<file path="src/rtl/alu_exec.sv">
// ============================================================================
// Module   : alu_exec
// Brief    : Registered single-cycle ALU with an optional 32-iteration
//            shift-add multiplier enabled by macro ALU_ITER_MUL_EN.
// Revision : 1.0 - initial release
// ============================================================================
`default_nettype none

module alu_exec (
  input  logic        Clk,
  input  logic        Rst_n,
  input  logic        in_valid,
  input  logic [3:0]  ALUcon,
  input  logic        shift,
  input  logic [31:0] A,
  input  logic [31:0] B,
  input  logic [4:0]  shamt,
  output logic [31:0] result,
  output logic        zero,
  output logic        out_valid,
  output logic        busy
);

  localparam logic [3:0] c_op_add  = 4'b0000;
  localparam logic [3:0] c_op_sub  = 4'b0001;
  localparam logic [3:0] c_op_mul  = 4'b0010;
  localparam logic [3:0] c_op_ltz  = 4'b0011;
  localparam logic [3:0] c_op_gtz  = 4'b0100;
  localparam logic [3:0] c_op_lez  = 4'b0101;
  localparam logic [3:0] c_op_and  = 4'b1000;
  localparam logic [3:0] c_op_or   = 4'b1001;
  localparam logic [3:0] c_op_nor  = 4'b1010;
  localparam logic [3:0] c_op_xor  = 4'b1011;
  localparam logic [3:0] c_op_sll  = 4'b1100;
  localparam logic [3:0] c_op_srl  = 4'b1101;
  localparam logic [3:0] c_op_slt  = 4'b1110;

  logic        w_accept;
  logic        w_mul_start;
  logic        w_mul_last;
  logic [31:0] w_mul_res;
  logic [4:0]  w_sh_amt;
  logic [31:0] w_alu;

  assign w_accept = in_valid & ~busy;
  assign w_sh_amt = shift ? shamt : A[4:0];

  always_comb begin
    w_alu = 32'd0;
    case (ALUcon)
      c_op_add: w_alu = A + B;
      c_op_sub: w_alu = A - B;
      c_op_ltz: w_alu = {31'd0, ($signed(A) <  32'sd0)};
      c_op_gtz: w_alu = {31'd0, ($signed(A) >  32'sd0)};
      c_op_lez: w_alu = {31'd0, ($signed(A) <= 32'sd0)};
      c_op_and: w_alu = A & B;
      c_op_or:  w_alu = A | B;
      c_op_nor: w_alu = ~(A | B);
      c_op_xor: w_alu = A ^ B;
      c_op_sll: w_alu = B << w_sh_amt;
      c_op_srl: w_alu = B >> w_sh_amt;
      c_op_slt: w_alu = {31'd0, ($signed(A) < $signed(B))};
      default:  w_alu = 32'd0;
    endcase
  end

`ifdef ALU_ITER_MUL_EN
  typedef enum logic [1:0] {
    S_IDLE = 2'd0,
    S_MUL  = 2'd1,
    S_DONE = 2'd2
  } state_t;

  state_t      r_state;
  state_t      w_state_next;
  logic [4:0]  r_cnt;
  logic [31:0] r_acc;
  logic [31:0] r_mcand;
  logic [31:0] r_mplier;

  assign w_mul_start = w_accept & (ALUcon == c_op_mul);
  assign w_mul_last  = (r_state == S_MUL) && (r_cnt == 5'd31);
  assign w_mul_res   = r_acc + (r_mplier[0] ? r_mcand : 32'd0);
  assign busy        = (r_state == S_MUL);

  always_comb begin
    w_state_next = r_state;
    case (r_state)
      S_IDLE:  if (w_mul_start) w_state_next = S_MUL;
      S_MUL:   if (r_cnt == 5'd31) w_state_next = S_DONE;
      S_DONE:  w_state_next = w_mul_start ? S_MUL : S_IDLE;
      default: w_state_next = S_IDLE;
    endcase
  end

  always_ff @(posedge Clk or negedge Rst_n) begin
    if (!Rst_n) begin
      r_state <= S_IDLE;
    end else begin
      r_state <= w_state_next;
    end
  end

  // Multiplicand walks left, multiplier walks right; low 32 bits accumulate.
  always_ff @(posedge Clk or negedge Rst_n) begin
    if (!Rst_n) begin
      r_cnt    <= 5'd0;
      r_acc    <= 32'd0;
      r_mcand  <= 32'd0;
      r_mplier <= 32'd0;
    end else if (w_mul_start) begin
      r_cnt    <= 5'd0;
      r_acc    <= 32'd0;
      r_mcand  <= A;
      r_mplier <= B;
    end else if (r_state == S_MUL) begin
      r_cnt    <= r_cnt + 5'd1;
      r_acc    <= w_mul_res;
      r_mcand  <= {r_mcand[30:0], 1'b0};
      r_mplier <= {1'b0, r_mplier[31:1]};
    end
  end
`else
  assign w_mul_start = 1'b0;
  assign w_mul_last  = 1'b0;
  assign w_mul_res   = 32'd0;
  assign busy        = 1'b0;
`endif

  always_ff @(posedge Clk or negedge Rst_n) begin
    if (!Rst_n) begin
      result    <= 32'd0;
      zero      <= 1'b1;
      out_valid <= 1'b0;
    end else if (w_accept && !w_mul_start) begin
      result    <= w_alu;
      zero      <= (w_alu == 32'd0);
      out_valid <= 1'b1;
    end else if (w_mul_last) begin
      result    <= w_mul_res;
      zero      <= (w_mul_res == 32'd0);
      out_valid <= 1'b1;
    end else begin
      out_valid <= 1'b0;
    end
  end

endmodule

`default_nettype wire

</file>
<file path="config.mk">
export PLATFORM = ihp-sg13g2
export DESIGN_NAME = alu_exec
export DESIGN_NICKNAME = d
export VERILOG_FILES = /design/src/rtl/alu_exec.sv
export SDC_FILE = /design/constraint.sdc
export NUM_CORES = 1
export LEC_CHECK = 0
export ABC_AREA = 1
export BUFFER_PORTS_ARGS = -buffer_cell sg13g2_buf_4
export CORE_MARGIN = 18
export CORE_UTILIZATION = 60
export DETAILED_ROUTE_END_ITERATION = 16
export PLACE_DENSITY = 0.8
export SLEW_MARGIN = 25
export SYNTH_ARGS = -nofsm -noshare
export SYNTH_HDL_FRONTEND = slang
export SYNTH_SLANG_ARGS = --single-unit
</file>
<file path="constraint.sdc">
create_clock -name Clk -period 3.25 [get_ports Clk]
set_input_delay 0.1625 -clock Clk [delete_from_list [all_inputs] [get_ports Clk]]
set_output_delay 0.1625 -clock Clk [all_outputs]
set_load 0.05 [all_outputs]
</file>
==> insert_results.sql, run 1 <==
INSERT INTO impl_metrics (metric_group, metric, value, unit) VALUES
('outcome', 'status', 'finished, violations left', ''),
('outcome', 'violations', 'negative setup slack', ''),
('yosys', 'postSynthCellCount', '1554', ''),
('yosys', 'synthDominantAreaCellType', 'sg13g2_nand2_1', ''),
('timing', 'grt_setup_unrepaired', 'true', ''),
('drt', 'postRouteWirelength', '51500', 'um'),
('clock_network', 'tritoncts', 'done', ''),
('drt', 'count_of_routing_violations_after_the_opening_detailed_route_iteration', '1808', ''),
('grt', 'wire_length_of_the_first_global_routing_pass', '77100', 'um'),
('drt', 'metal4WireLength', '8570', 'um'),
('worst_setup_path', 'crit_arrival', '3.52', 'ns'),
('drt', 'metal3_wire_length', '21700', 'um'),
('drt', 'total_number_of_vias', '12989', ''),
('power', 'net-switching-power', '941', 'uW'),
('timing', 'max-slew-margin-rel', '85.3', '%'),
('grt', 'gr-usage-all-layers', '17.1', '%'),
('drt', 'avgRoutedWirePerCell', '26.2', 'um'),
('yosys', 'synth_area_leaders', 'sg13g2_nand2_1 11%, sg13g2_dfrbpq_1 11%, sg13g2_a21oi_1 11%', ''),
('worst_setup_path', 'setup_cp_type', 'input port to register', ''),
('die', 'full_die_area', '38200', 'um2'),
('place', 'cell_area_placed', '18600', 'um2'),
('die', 'initial_core_util', '62.0', '%'),
('place', 'dp_worst_setup_slack', '-0.232', 'ns'),
('worst_setup_path', 'required', '3.31', 'ns'),
('drt', 'drt_pass1_iterations', '5', ''),
('finish', 'final_cells', '1962', ''),
('grt', 'grt-ovfl-total', '0', ''),
('clock_network', 'clkLatencyLatePin', '0.17', 'ns'),
('yosys', 'synth_fp_nets', '1631', ''),
('yosys', 'synth_top_area_share', '11.3', '%'),
('clock_network', 'clock_sink_count', '34', ''),
('timing', 'finalHoldViolCount', '0', ''),
('worst_setup_path', 'timing.critical_path.mode_cell', 'sg13g2_nor2_2', ''),
('grt', 'antenna_violations_before_repair', '0', ''),
('finish', 'nNetsFinal', '2035', ''),
('clock_network', 'cts_root_buf', 'sg13g2_buf_8', ''),
('finish', 'fillers', '1161', ''),
('timing', 'achievable-frequency', '289', 'MHz'),
('die', 'die_width', '195', 'um'),
('grt', 'number_of_global_route_vias_before_repair', '11702', ''),
('power', 'total_power_divided_by_cell_area', '119', 'nW/um2'),
('worst_setup_path', 'startpoint_kind_of_the_worst_setup_timing_path', 'input port', ''),
('worst_setup_path', 'endpoint_kind', 'register', ''),
('die', 'floorplan.die.height', '195', 'um'),
('yosys', 'netlist_area', '15300', 'um2'),
('drt', 'post-route-drc-count', '0', ''),
('timing', 'min_period', '3.46', 'ns'),
('finish', 'area.growth.synth_to_final', '27.5', '%'),
('drt', 'routedLengthmetal2', '20600', 'um'),
('yosys', 'synth.distinct_cells', '36', ''),
('power', 'power.share.switching', '40.8', '%'),
('hold_path', 'hold_path_class', 'input port to register', ''),
('clock_network', 'clkTransAtPathRegs', '0.03', 'ns'),
('place', 'place.port_buffers', '110', ''),
('die', 'top_level_ports', '112', ''),
('place', 'dpl.cell_count', '1894', ''),
('run', 'maxCapViolCount', '0', ''),
('finish', 'n_antenna_cell', '0', ''),
('yosys', 'yosys_reg_bits', '34', ''),
('timing', 'report.final.setup_viol', '2', ''),
('power', 'share_seq_of_total_power', '28.3', '%'),
('finish', 'cell_area_after_layout', '19500', 'um2'),
('die', 'count_of_inserted_tapcells', '0', ''),
('clock_network', 'cts_hold_buffers', '0', ''),
('timing', 'final.setup.worst_slack', '-0.210', 'ns'),
('die', 'std_cell_rows', '41', ''),
('timing', 'slew_at_the_pin_closest_to_its_max_slew_limit', '0.370', 'ns'),
('worst_setup_path', 'path_max_fanout', '7', ''),
('timing', 'fanout_violations', '0', ''),
('clock_network', 'numCtsBuffers', '9', ''),
('yosys', 'sequential_element_share_of_the_synthesized_area', '10.9', '%');
## synth_stat cells
library cell,count
sg13g2_a21o_1,7
sg13g2_a21oi_1,181
sg13g2_a21oi_2,13
sg13g2_a221oi_1,12
sg13g2_a22oi_1,18
sg13g2_and2_1,6
sg13g2_and3_1,7
sg13g2_and4_1,1
sg13g2_buf_1,63
sg13g2_buf_16,2
sg13g2_buf_2,19
sg13g2_buf_4,7
sg13g2_buf_8,7
sg13g2_dfrbpq_1,34
sg13g2_inv_1,164
sg13g2_inv_2,2
sg13g2_inv_4,1
sg13g2_mux2_1,54
sg13g2_nand2_1,238
sg13g2_nand2_2,86
sg13g2_nand2b_1,32
sg13g2_nand2b_2,5
sg13g2_nand3_1,74
sg13g2_nand3b_1,3
sg13g2_nand4_1,17
sg13g2_nor2_1,225
sg13g2_nor2_2,18
sg13g2_nor2b_1,26
sg13g2_nor2b_2,4
sg13g2_nor3_1,25
sg13g2_nor3_2,2
sg13g2_nor4_1,16
sg13g2_nor4_2,1
sg13g2_o21ai_1,164
sg13g2_tielo,1
sg13g2_xnor2_1,19
## through the flow
stage | utilization [%] | hold slack (ns) | power [mW]
global placement | 75.5 | 0.286 | 1.84
floorplan | - | 0.195 | 1.39
global route | 79.0 | 0.180 | 2.42
finish | 79.0 | 0.203 | 2.31
detailed placement | 75.5 | 0.291 | 1.87
CTS | 77.6 | 0.190 | 2.23
## what timing repair did
action / 4_1_cts / 5_1_grt
pin swaps: 7 / 28
endpoints found under the setup margin: 1 / 5
hold endpoints to repair: 0 / 0
setup buffers: 35 / 20
gates resized for setup: 3 / 39
## cells in the final DEF, fill, tap and decap left out, types with 27 or more instances in the layout
cell type,count
sg13g2_buf_1,330
sg13g2_nand2_1,233
sg13g2_nor2_1,223
sg13g2_a21oi_1,172
sg13g2_inv_1,168
sg13g2_o21ai_1,164
sg13g2_buf_4,115
sg13g2_nand2_2,91
sg13g2_nand3_1,74
sg13g2_mux2_1,54
sg13g2_dfrbpq_1,34
sg13g2_nand2b_1,32
sg13g2_buf_2,27
## registers in the layout, summed over array words and instances (netlist names)
name and cells:
result 32, out_valid 1, zero 1
## area by class of cell
class	instances	area [um2]	share of cell area [%]
clock inverter	6	32.7	0.168
tie	1	7.26	0.0373
clock buffer	9	212	1.09
timing repair buffer	491	4840	24.9
inverter	167	933	4.79
sequential	34	1670	8.56
multi-input combinational	1254	11800	60.5
## layer usage
layer | up-vias | GRT usage [%]
Metal3 | 1243 | 26.4
Metal2 | 5699 | 40.6
Metal5 | - | 0.126
Metal1 | 5972 | -
Metal4 | 75 | 3.32
## power groups by stage
stage	registers, mW	clock network (mW)	logic, mW
floorplan	0.748	0	0.640
global placement	0.657	0	1.18
detailed placement	0.659	0	1.21
CTS	0.655	0.338	1.23
global route	0.658	0.356	1.41
finish	0.654	0.331	1.32
## cell families (layout without fill, tap and decap cells)
family,count (synthesis),in the layout,synth area share [%]
other,1,1,0.0476
muxes,54,54,6.42
and+or+nand+nor,786,786,43.6
xor gates and xnor gates,19,19,1.81
AOI/OAI and AO/OA,395,395,24.7
DFF,34,34,10.9
buffers and inverters,265,673,12.5
## final timing paths
check	from	to	slack [ns]	cells past startpoint
min in group asynchronous	Rst_n	result[23]$_DFFE_PN0P_	0.21	1
hold / removal	in_valid	result[26]$_DFFE_PN0P_	0.20	2
setup reg to reg	result[26]$_DFFE_PN0P_	result[26]$_DFFE_PN0P_	2.82	2
max in group asynchronous	Rst_n	result[19]$_DFFE_PN0P_	2.57	3
hold reg to reg	result[4]$_DFFE_PN0P_	result[4]$_DFFE_PN0P_	0.30	2
setup / recovery	shamt[0]	zero$_DFFE_PN1P_	-0.21	40
## critical path: cells and delay by family
| kind | cells | cell delay, ns |
|---|---|---|
| compound gates | 5 | 0.48 |
| buf+inv | 7 | 0.68 |
| simple gates | 28 | 2.20 |
No activity file was read; power rests on OpenSTA's default activity.
==> run 2, diff against run 1 <==
--- a/config.mk
+++ b/config.mk
@@ -8,9 +8,10 @@
 export ABC_AREA = 1
 export BUFFER_PORTS_ARGS = -buffer_cell sg13g2_buf_4
 export CORE_MARGIN = 18
-export CORE_UTILIZATION = 60
+export CORE_UTILIZATION = 47
+export CTS_BUF_LIST = sg13g2_buf_16
 export DETAILED_ROUTE_END_ITERATION = 16
-export PLACE_DENSITY = 0.8
+export PLACE_DENSITY = 0.65
 export SLEW_MARGIN = 25
 export SYNTH_ARGS = -nofsm -noshare
 export SYNTH_HDL_FRONTEND = slang
==> run 2 against run 1 <==
Compared with the run above: the flow still finishes with violations (negative setup slack); fmax decreased by 0.10%; routed wire length grew 3.6%; combinational power hardly changed; sequential share of layout area shrank 0.27 points; critical path type unchanged; critical endpoint unchanged; largest power group unchanged; highest routed layer unchanged.
==> insert_results.sql, run 2 (synthesis results as in run 1) <==
INSERT INTO impl_metrics (metric_group, metric, value, unit) VALUES
('worst_setup_path', 'crit_arrival', '3.51', 'ns'),
('timing', 'report.final.setup_viol', '1', ''),
('timing', 'fin_skew', '0', 'ns'),
('die', 'full_die_area', '46700', 'um2'),
('power', 'static-leakage-power', '837', 'nW'),
('run', 'maxCapViolCount', '0', ''),
('hold_path', 'hold_path_class', 'input port to asynchronous set/reset pin', ''),
('clock_network', 'clock_sink_count', '34', ''),
('drt', 'avgRoutedWirePerCell', '26.5', 'um'),
('timing', 'fanout_violations', '0', ''),
('worst_setup_path', 'crit-reg2reg-launch', 'result[22]$_DFFE_PN0P_', ''),
('outcome', 'violations', 'negative setup slack', ''),
('power', 'total_power_divided_by_cell_area', '129', 'nW/um2'),
('clock_network', 'clkTransAtPathRegs', '0.02', 'ns'),
('timing', 'achievable-frequency', '289', 'MHz'),
('drt', 'metal4WireLength', '5900', 'um'),
('grt', 'grt_use_metal4', '1.61', '%'),
('worst_setup_path', 'setup_cp_type', 'input port to register', ''),
('clock_network', 'max-clock-path-buffers', '2', ''),
('die', 'core_area', '31900', 'um2'),
('clock_network', 'cts_root_buf', 'sg13g2_buf_16', ''),
('worst_setup_path', 'timing.critical_path.mode_cell', 'sg13g2_nand2_2', ''),
('die', 'floorplan.die.height', '216', 'um'),
('place', 'dpl.cell_count', '1914', ''),
('die', 'initial_core_util', '47.8', '%'),
('grt', 'grt_use_metal3', '23.4', '%'),
('die', 'top_level_ports', '112', ''),
('drt', 'post-route-drc-count', '0', ''),
('worst_setup_path', 'endpoint_kind', 'register', ''),
('worst_setup_path', 'r2r_slack', '2.82', 'ns'),
('grt', 'antenna_violations_before_repair', '0', ''),
('timing', 'slew_at_the_pin_closest_to_its_max_slew_limit', '0.330', 'ns'),
('grt', 'number_of_global_route_vias_before_repair', '11713', ''),
('grt', 'wire_length_of_the_first_global_routing_pass', '79800', 'um'),
('finish', 'area.growth.synth_to_final', '31.7', '%'),
('drt', 'routedLengthmetal2', '23500', 'um'),
('grt', 'gr-usage-all-layers', '14.7', '%'),
('place', 'place_hpwl', '44400', 'um'),
('timing', 'finalHoldViolCount', '0', ''),
('finish', 'fillers', '1931', ''),
('place', 'dp_worst_setup_slack', '-0.431', 'ns'),
('clock_network', 'tritoncts', 'done', ''),
('timing', 'maxSlewViolCount', '0', ''),
('worst_setup_path', 'critical_path.slowest_cell', 'sg13g2_nor3_2', ''),
('finish', 'layout.cells.most_common', 'sg13g2_buf_1', ''),
('die', 'std_cell_rows', '47', ''),
('grt', 'maximum_number_of_pins_on_one_net_before_global_route_repair', '9', ''),
('drt', 'total_number_of_vias', '12657', ''),
('worst_setup_path', 'path_max_fanout', '8', ''),
('place', 'place.port_buffers', '110', ''),
('timing', 'final.setup.worst_slack', '-0.213', 'ns'),
('grt', 'grt-ovfl-total', '0', ''),
('finish', 'n_antenna_cell', '0', ''),
('drt', 'metal3_wire_length', '23600', 'um'),
('finish', 'final_cells', '2013', ''),
('timing', 'grt_setup_unrepaired', 'true', ''),
('worst_setup_path', 'startpoint_kind_of_the_worst_setup_timing_path', 'input port', ''),
('worst_setup_path', 'required', '3.30', 'ns'),
('worst_setup_path', 'worst-r2r-cell-count', '2', ''),
('timing', 'finalCritPeriodShare', '107', '%'),
('drt', 'vias_per_cell', '6.29', ''),
('clock_network', 'clkLatencyLatePin', '0.17', 'ns'),
('drt', 'postRouteWirelength', '53300', 'um'),
('die', 'die_width', '216', 'um'),
('place', 'gp_congestion', '0.615', ''),
('outcome', 'status', 'finished, violations left', ''),
('worst_setup_path', 'maximum_cell_stage_delay_along_the_critical_path', '0.14', 'ns'),
('drt', 'drt_pass1_iterations', '5', ''),
('worst_setup_path', 'critPathLaunch', 'shamt[0]', ''),
('finish', 'layout.cells.most_common_list', '367 x sg13g2_buf_1, 231 x sg13g2_nand2_1, 223 x sg13g2_nor2_1', ''),
('drt', 'antenna_violating_nets_post_route', '0', ''),
('die', 'count_of_inserted_tapcells', '0', ''),
('drt', 'count_of_routing_violations_after_the_opening_detailed_route_iteration', '1168', ''),
('timing', 'min_period', '3.46', 'ns'),
('timing', 'max-slew-margin-rel', '86.8', '%'),
('finish', 'nNetsFinal', '2086', ''),
('power', 'ir_worst_vdd', '3.15', 'mV'),
('grt', 'globalRoute.busiestLayer', 'Metal2', ''),
('clock_network', 'cts_hold_buffers', '0', ''),
('clock_network', 'clock_tree.htree_level_count', '3', ''),
('clock_network', 'numCtsBuffers', '9', ''),
('finish', 'largest_registers', 'result x32, out_valid x1, zero x1', ''),
('finish', 'largest_register_ffs', '32', ''),
('finish', 'drive_gt1_share', '17.1', '%'),
('grt', 'grt_util_metal2', '35.1', '%'),
('finish', 'regMostFlops', 'result', ''),
('worst_setup_path', 'regToRegEndpoint', 'result[22]$_DFFE_PN0P_', '');
run 2: cell count changes in the layout (fill, tap and decap cells not counted), sizes merged:
| cell | before | now |
|---|---|---|
| buf | 500 | 551 |
run 2: area by class of cell:
cell class	count	area, um2	area share (%)
inverters	167	938	4.67
repair buffers	542	5230	26.0
flip-flops and latches	34	1670	8.29
clock inverters	6	32.7	0.163
clock buffers	9	408	2.03
multi-input cells	1254	11800	58.8
tie cells	1	7.26	0.0361
run 2: layer usage:
layer	share of wire [%]	vias to the layer above
Metal1	-	6056
Metal5	0.56	-
Metal4	11	21
Metal3	44	789
Metal2	44	5791
run 2: critical path: cells and delay by family:
kind / cells / cell delay, ns
AOI/OAI and AO/OA: 6 / 0.49
buffers and inverters: 7 / 0.60
and+or+nand+nor: 29 / 2.27
run 2: report_power, final:
part,switching (mW),internal (mW),total (mW)
clock,0.175,0.407,0.583
combinational,0.802,0.547,1.35
sequential,0.0201,0.634,0.654
run 2: worst max path at each step:
stage	slack, ns	to	cells past startpoint
floorplan	0.36	zero$_DFFE_PN1P_	37
global placement	-0.41	zero$_DFFE_PN1P_	41
detailed placement	-0.43	zero$_DFFE_PN1P_	41
CTS	-0.06	zero$_DFFE_PN1P_	38
global route	-0.38	zero$_DFFE_PN1P_	42
finish	-0.21	zero$_DFFE_PN1P_	42
run 2: stage by stage:
stage | instance area (um2) | power, mW | hold slack, ns | setup TNS (ns) | util (%)
3_3_place_gp | 18700 | 1.87 | 0.289 | -0.412 | 58.7
2_1_floorplan | 15300 | 1.39 | 0.195 | 0 | -
6_report | 20100 | 2.59 | 0.212 | -0.213 | 63.0
5_1_grt | 20100 | 2.71 | 0.187 | -0.411 | 63.0
3_5_place_dp | 18700 | 1.88 | 0.292 | -0.431 | 58.7
4_1_cts | 19800 | 2.52 | 0.193 | -0.0802 | 62.0
run 2: repair_timing:
item / CTS / global route
setup endpoints to repair: 1 / 6
pin swaps: 14 / 30
setup buffers: 69 / 35
resized for setup: 18 / 37
==> run 3, diff against run 2 <==
==> constraint.sdc (replaced) <==
create_clock -name Clk -period 3.25 [get_ports Clk]
set_input_delay 0.325 -clock Clk [delete_from_list [all_inputs] [get_ports Clk]]
set_output_delay 0.325 -clock Clk [all_outputs]
set_load 0.05 [all_outputs]
==> run 3 against run 2 <==
Compared with the run above: the flow still finishes with violations (negative setup slack); flip-flop and latch count unchanged; routed wire length increased by 3.4%; combinational power increased by 4%; sequential power about the same; global-route usage increased by 0.11 points; sequential share of layout area decreased by 0.35 points; via count increased by 4.0%; setup slack got worse by 0.26 ns; hold slack improved by 0.083 ns; core utilization increased by 2.8 points; clock skew unchanged; critical path type unchanged; largest cell class unchanged.
==> insert_results.sql, run 3 (synthesis results as in run 1) <==
INSERT INTO impl_metrics (metric_group, metric, value, unit) VALUES
('outcome', 'status', 'finished, violations left', ''),
('outcome', 'violations', 'negative setup slack', ''),
('worst_setup_path', 'critPathLaunch', 'A[0]', ''),
('place', 'place_hpwl', '44900', 'um'),
('clock_network', 'clkTransAtPathRegs', '0.02', 'ns'),
('worst_setup_path', 'critical_path_depth', '40', ''),
('worst_setup_path', 'critical_path.n_buffers_inverters', '32', ''),
('drt', 'total_number_of_vias', '13157', ''),
('clock_network', 'cts_root_buf', 'sg13g2_buf_16', ''),
('timing', 'report.final.setup_viol', '3', ''),
('die', 'full_die_area', '46700', 'um2'),
('grt', 'number_of_global_route_vias_before_repair', '11867', ''),
('finish', 'post-route-util', '65.8', '%'),
('timing', 'maxSlewViolCount', '0', ''),
('die', 'initial_core_util', '47.8', '%'),
('worst_setup_path', 'startpoint_kind_of_the_worst_setup_timing_path', 'input port', ''),
('clock_network', 'tritoncts', 'done', ''),
('worst_setup_path', 'maximum_cell_stage_delay_along_the_critical_path', '0.18', 'ns'),
('timing', 'slew_at_the_pin_closest_to_its_max_slew_limit', '0.344', 'ns'),
('drt', 'metal4WireLength', '7130', 'um'),
('grt', 'wire_length_of_the_first_global_routing_pass', '80400', 'um'),
('grt', 'antenna_violations_before_repair', '0', ''),
('die', 'top_level_ports', '112', ''),
('hold_path', 'hold_path_class', 'register to register', ''),
('finish', 'largest_registers', 'result x32, out_valid x1, zero x1', ''),
('worst_setup_path', 'timing.critical_path.mode_cell', 'sg13g2_buf_1', ''),
('clock_network', 'clock_tree.htree_level_count', '3', ''),
('grt', 'maximum_number_of_pins_on_one_net_before_global_route_repair', '9', ''),
('timing', 'min_period', '3.72', 'ns'),
('clock_network', 'clock_sink_count', '34', ''),
('drt', 'vias_per_cell', '6.23', ''),
('timing', 'final.setup.worst_slack', '-0.471', 'ns'),
('grt', 'grt-ovfl-total', '0', ''),
('die', 'count_of_inserted_tapcells', '0', ''),
('worst_setup_path', 'setup_cp_type', 'input port to register', ''),
('drt', 'avgRoutedWirePerCell', '26.1', 'um'),
('hold_path', 'min_path_cells', '2', ''),
('timing', 'fanout_violations', '0', ''),
('drt', 'metal3_wire_length', '23700', 'um'),
('place', 'place.port_buffers', '110', ''),
('timing', 'fin_skew', '0', 'ns'),
('worst_setup_path', 'required', '3.29', 'ns'),
('run', 'maxCapViolCount', '0', ''),
('drt', 'postRouteWirelength', '55100', 'um'),
('finish', 'drive_gt1_share', '16.9', '%'),
('finish', 'layout.cells.most_common_list', '462 x sg13g2_buf_1, 227 x sg13g2_nand2_1, 219 x sg13g2_nor2_1', ''),
('timing', 'grt_setup_unrepaired', 'true', ''),
('power', 'ir_worst_vdd', '4.79', 'mV'),
('finish', 'area.growth.synth_to_final', '37.5', '%'),
('worst_setup_path', 'regToRegEndpoint', 'result[22]$_DFFE_PN0P_', ''),
('drt', 'post-route-drc-count', '0', ''),
('worst_setup_path', 'path_delay_family', 'buffers and inverters', ''),
('grt', 'gr-usage-all-layers', '14.8', '%'),
('die', 'die_width', '216', 'um'),
('timing', 'max-slew-margin-rel', '86.3', '%'),
('clock_network', 'numCtsBuffers', '9', ''),
('power', 'total_power_divided_by_cell_area', '126', 'nW/um2'),
('drt', 'count_of_routing_violations_after_the_opening_detailed_route_iteration', '1421', ''),
('drt', 'routedLengthmetal2', '23800', 'um'),
('place', 'gp_congestion', '0.624', ''),
('die', 'floorplan.die.height', '216', 'um'),
('worst_setup_path', 'path_max_fanout', '8', ''),
('power', 'static-leakage-power', '802', 'nW'),
('worst_setup_path', 'crit_arrival', '3.77', 'ns'),
('finish', 'n_antenna_cell', '0', ''),
('finish', 'regMostFlops', 'result', ''),
('worst_setup_path', 'worst-r2r-cell-count', '2', ''),
('worst_setup_path', 'endpoint_kind', 'register', ''),
('drt', 'drt_pass1_iterations', '5', ''),
('power', 'power.total', '2.64', 'mW'),
('clock_network', 'clkLatencyLatePin', '0.17', 'ns'),
('timing', 'finalHoldViolCount', '0', ''),
('die', 'std_cell_rows', '47', ''),
('die', 'core_area', '31900', 'um2'),
('timing', 'achievable-frequency', '269', 'MHz'),
('finish', 'cell_area_after_layout', '21000', 'um2'),
('finish', 'largest_register_ffs', '32', ''),
('worst_setup_path', 'crit-reg2reg-launch', 'result[22]$_DFFE_PN0P_', ''),
('finish', 'nNetsFinal', '2186', ''),
('timing', 'finalCritPeriodShare', '115', '%'),
('finish', 'layout.cells.most_common', 'sg13g2_buf_1', ''),
('place', 'cell_area_placed', '19400', 'um2'),
('drt', 'antenna_violating_nets_post_route', '0', ''),
('clock_network', 'max-clock-path-buffers', '2', ''),
('worst_setup_path', 'setup.worst_path.end', 'result[1]$_DFFE_PN0P_', ''),
('worst_setup_path', 'critical_path.slowest_cell', 'sg13g2_mux2_1', ''),
('timing', 'fin_hold_ws', '0.295', 'ns'),
('worst_setup_path', 'r2r_slack', '2.82', 'ns');
run 3: final cells by class:
cell class                      count  area, um2
Multi-Input combinational cell   1254      11800
Fill cell                        1848      10900
Timing Repair Buffer              642       6100
Sequential cell                    34       1670
Inverter                          167        931
Clock buffer                        9        408
Clock inverter                      6       32.7
Tie cell                            1       7.26
run 3: how the worst min path moves through the flow:
stage / from / endpoint / slack (ns)
6_report: result[31]$_DFFE_PN0P_ / result[31]$_DFFE_PN0P_ / 0.30
5_1_grt: result[26]$_DFFE_PN0P_ / result[26]$_DFFE_PN0P_ / 0.31
4_1_cts: result[26]$_DFFE_PN0P_ / result[26]$_DFFE_PN0P_ / 0.30
3_5_place_dp: result[26]$_DFFE_PN0P_ / result[26]$_DFFE_PN0P_ / 0.29
3_3_place_gp: result[26]$_DFFE_PN0P_ / result[26]$_DFFE_PN0P_ / 0.29
2_1_floorplan: zero$_DFFE_PN1P_ / zero$_DFFE_PN1P_ / 0.30
run 3: worst register-to-register path: stages, from the launching register on:
cell and delay, ns:
sg13g2_dfrbpq_1 0.19, sg13g2_nor2_1 0.04, sg13g2_a21oi_1 0.08
run 3: layer usage:
layer   share of wire (%)  global-route usage (%)  vias to the layer above
Metal5               0.71                       0                        -
Metal4                 13                    1.80                       52
Metal3                 43                    23.4                      989
Metal2                 43                    35.5                     5855
Metal1                  -                       -                     6261
run 3: per-stage QoR:
step / TNS (ns) / setup WS, ns / cells
after CTS: -0.237 / -0.140 / 2073
after floorplan: 0 / 0.194 / 1554
after global routing: -1.98 / -0.605 / 2113
after detailed placement: -0.820 / -0.599 / 1990
final: -1.05 / -0.471 / 2113
after global placement: -0.560 / -0.459 / 1988
run 3: power by group:
| part | total, mW | internal, mW | switching [mW] |
|---|---|---|---|
| Sequential | 0.655 | 0.634 | 0.0207 |
| Combinational | 1.41 | 0.582 | 0.829 |
| Clock | 0.569 | 0.407 | 0.162 |
run 3: repair_timing:
action                                  CTS  global route
pin swaps                                24            33
endpoints found under the hold margin     0             0
resized for setup                        30            42
setup buffers                            69            59
hold buffers                              0             0
endpoints found under the setup margin    1            10
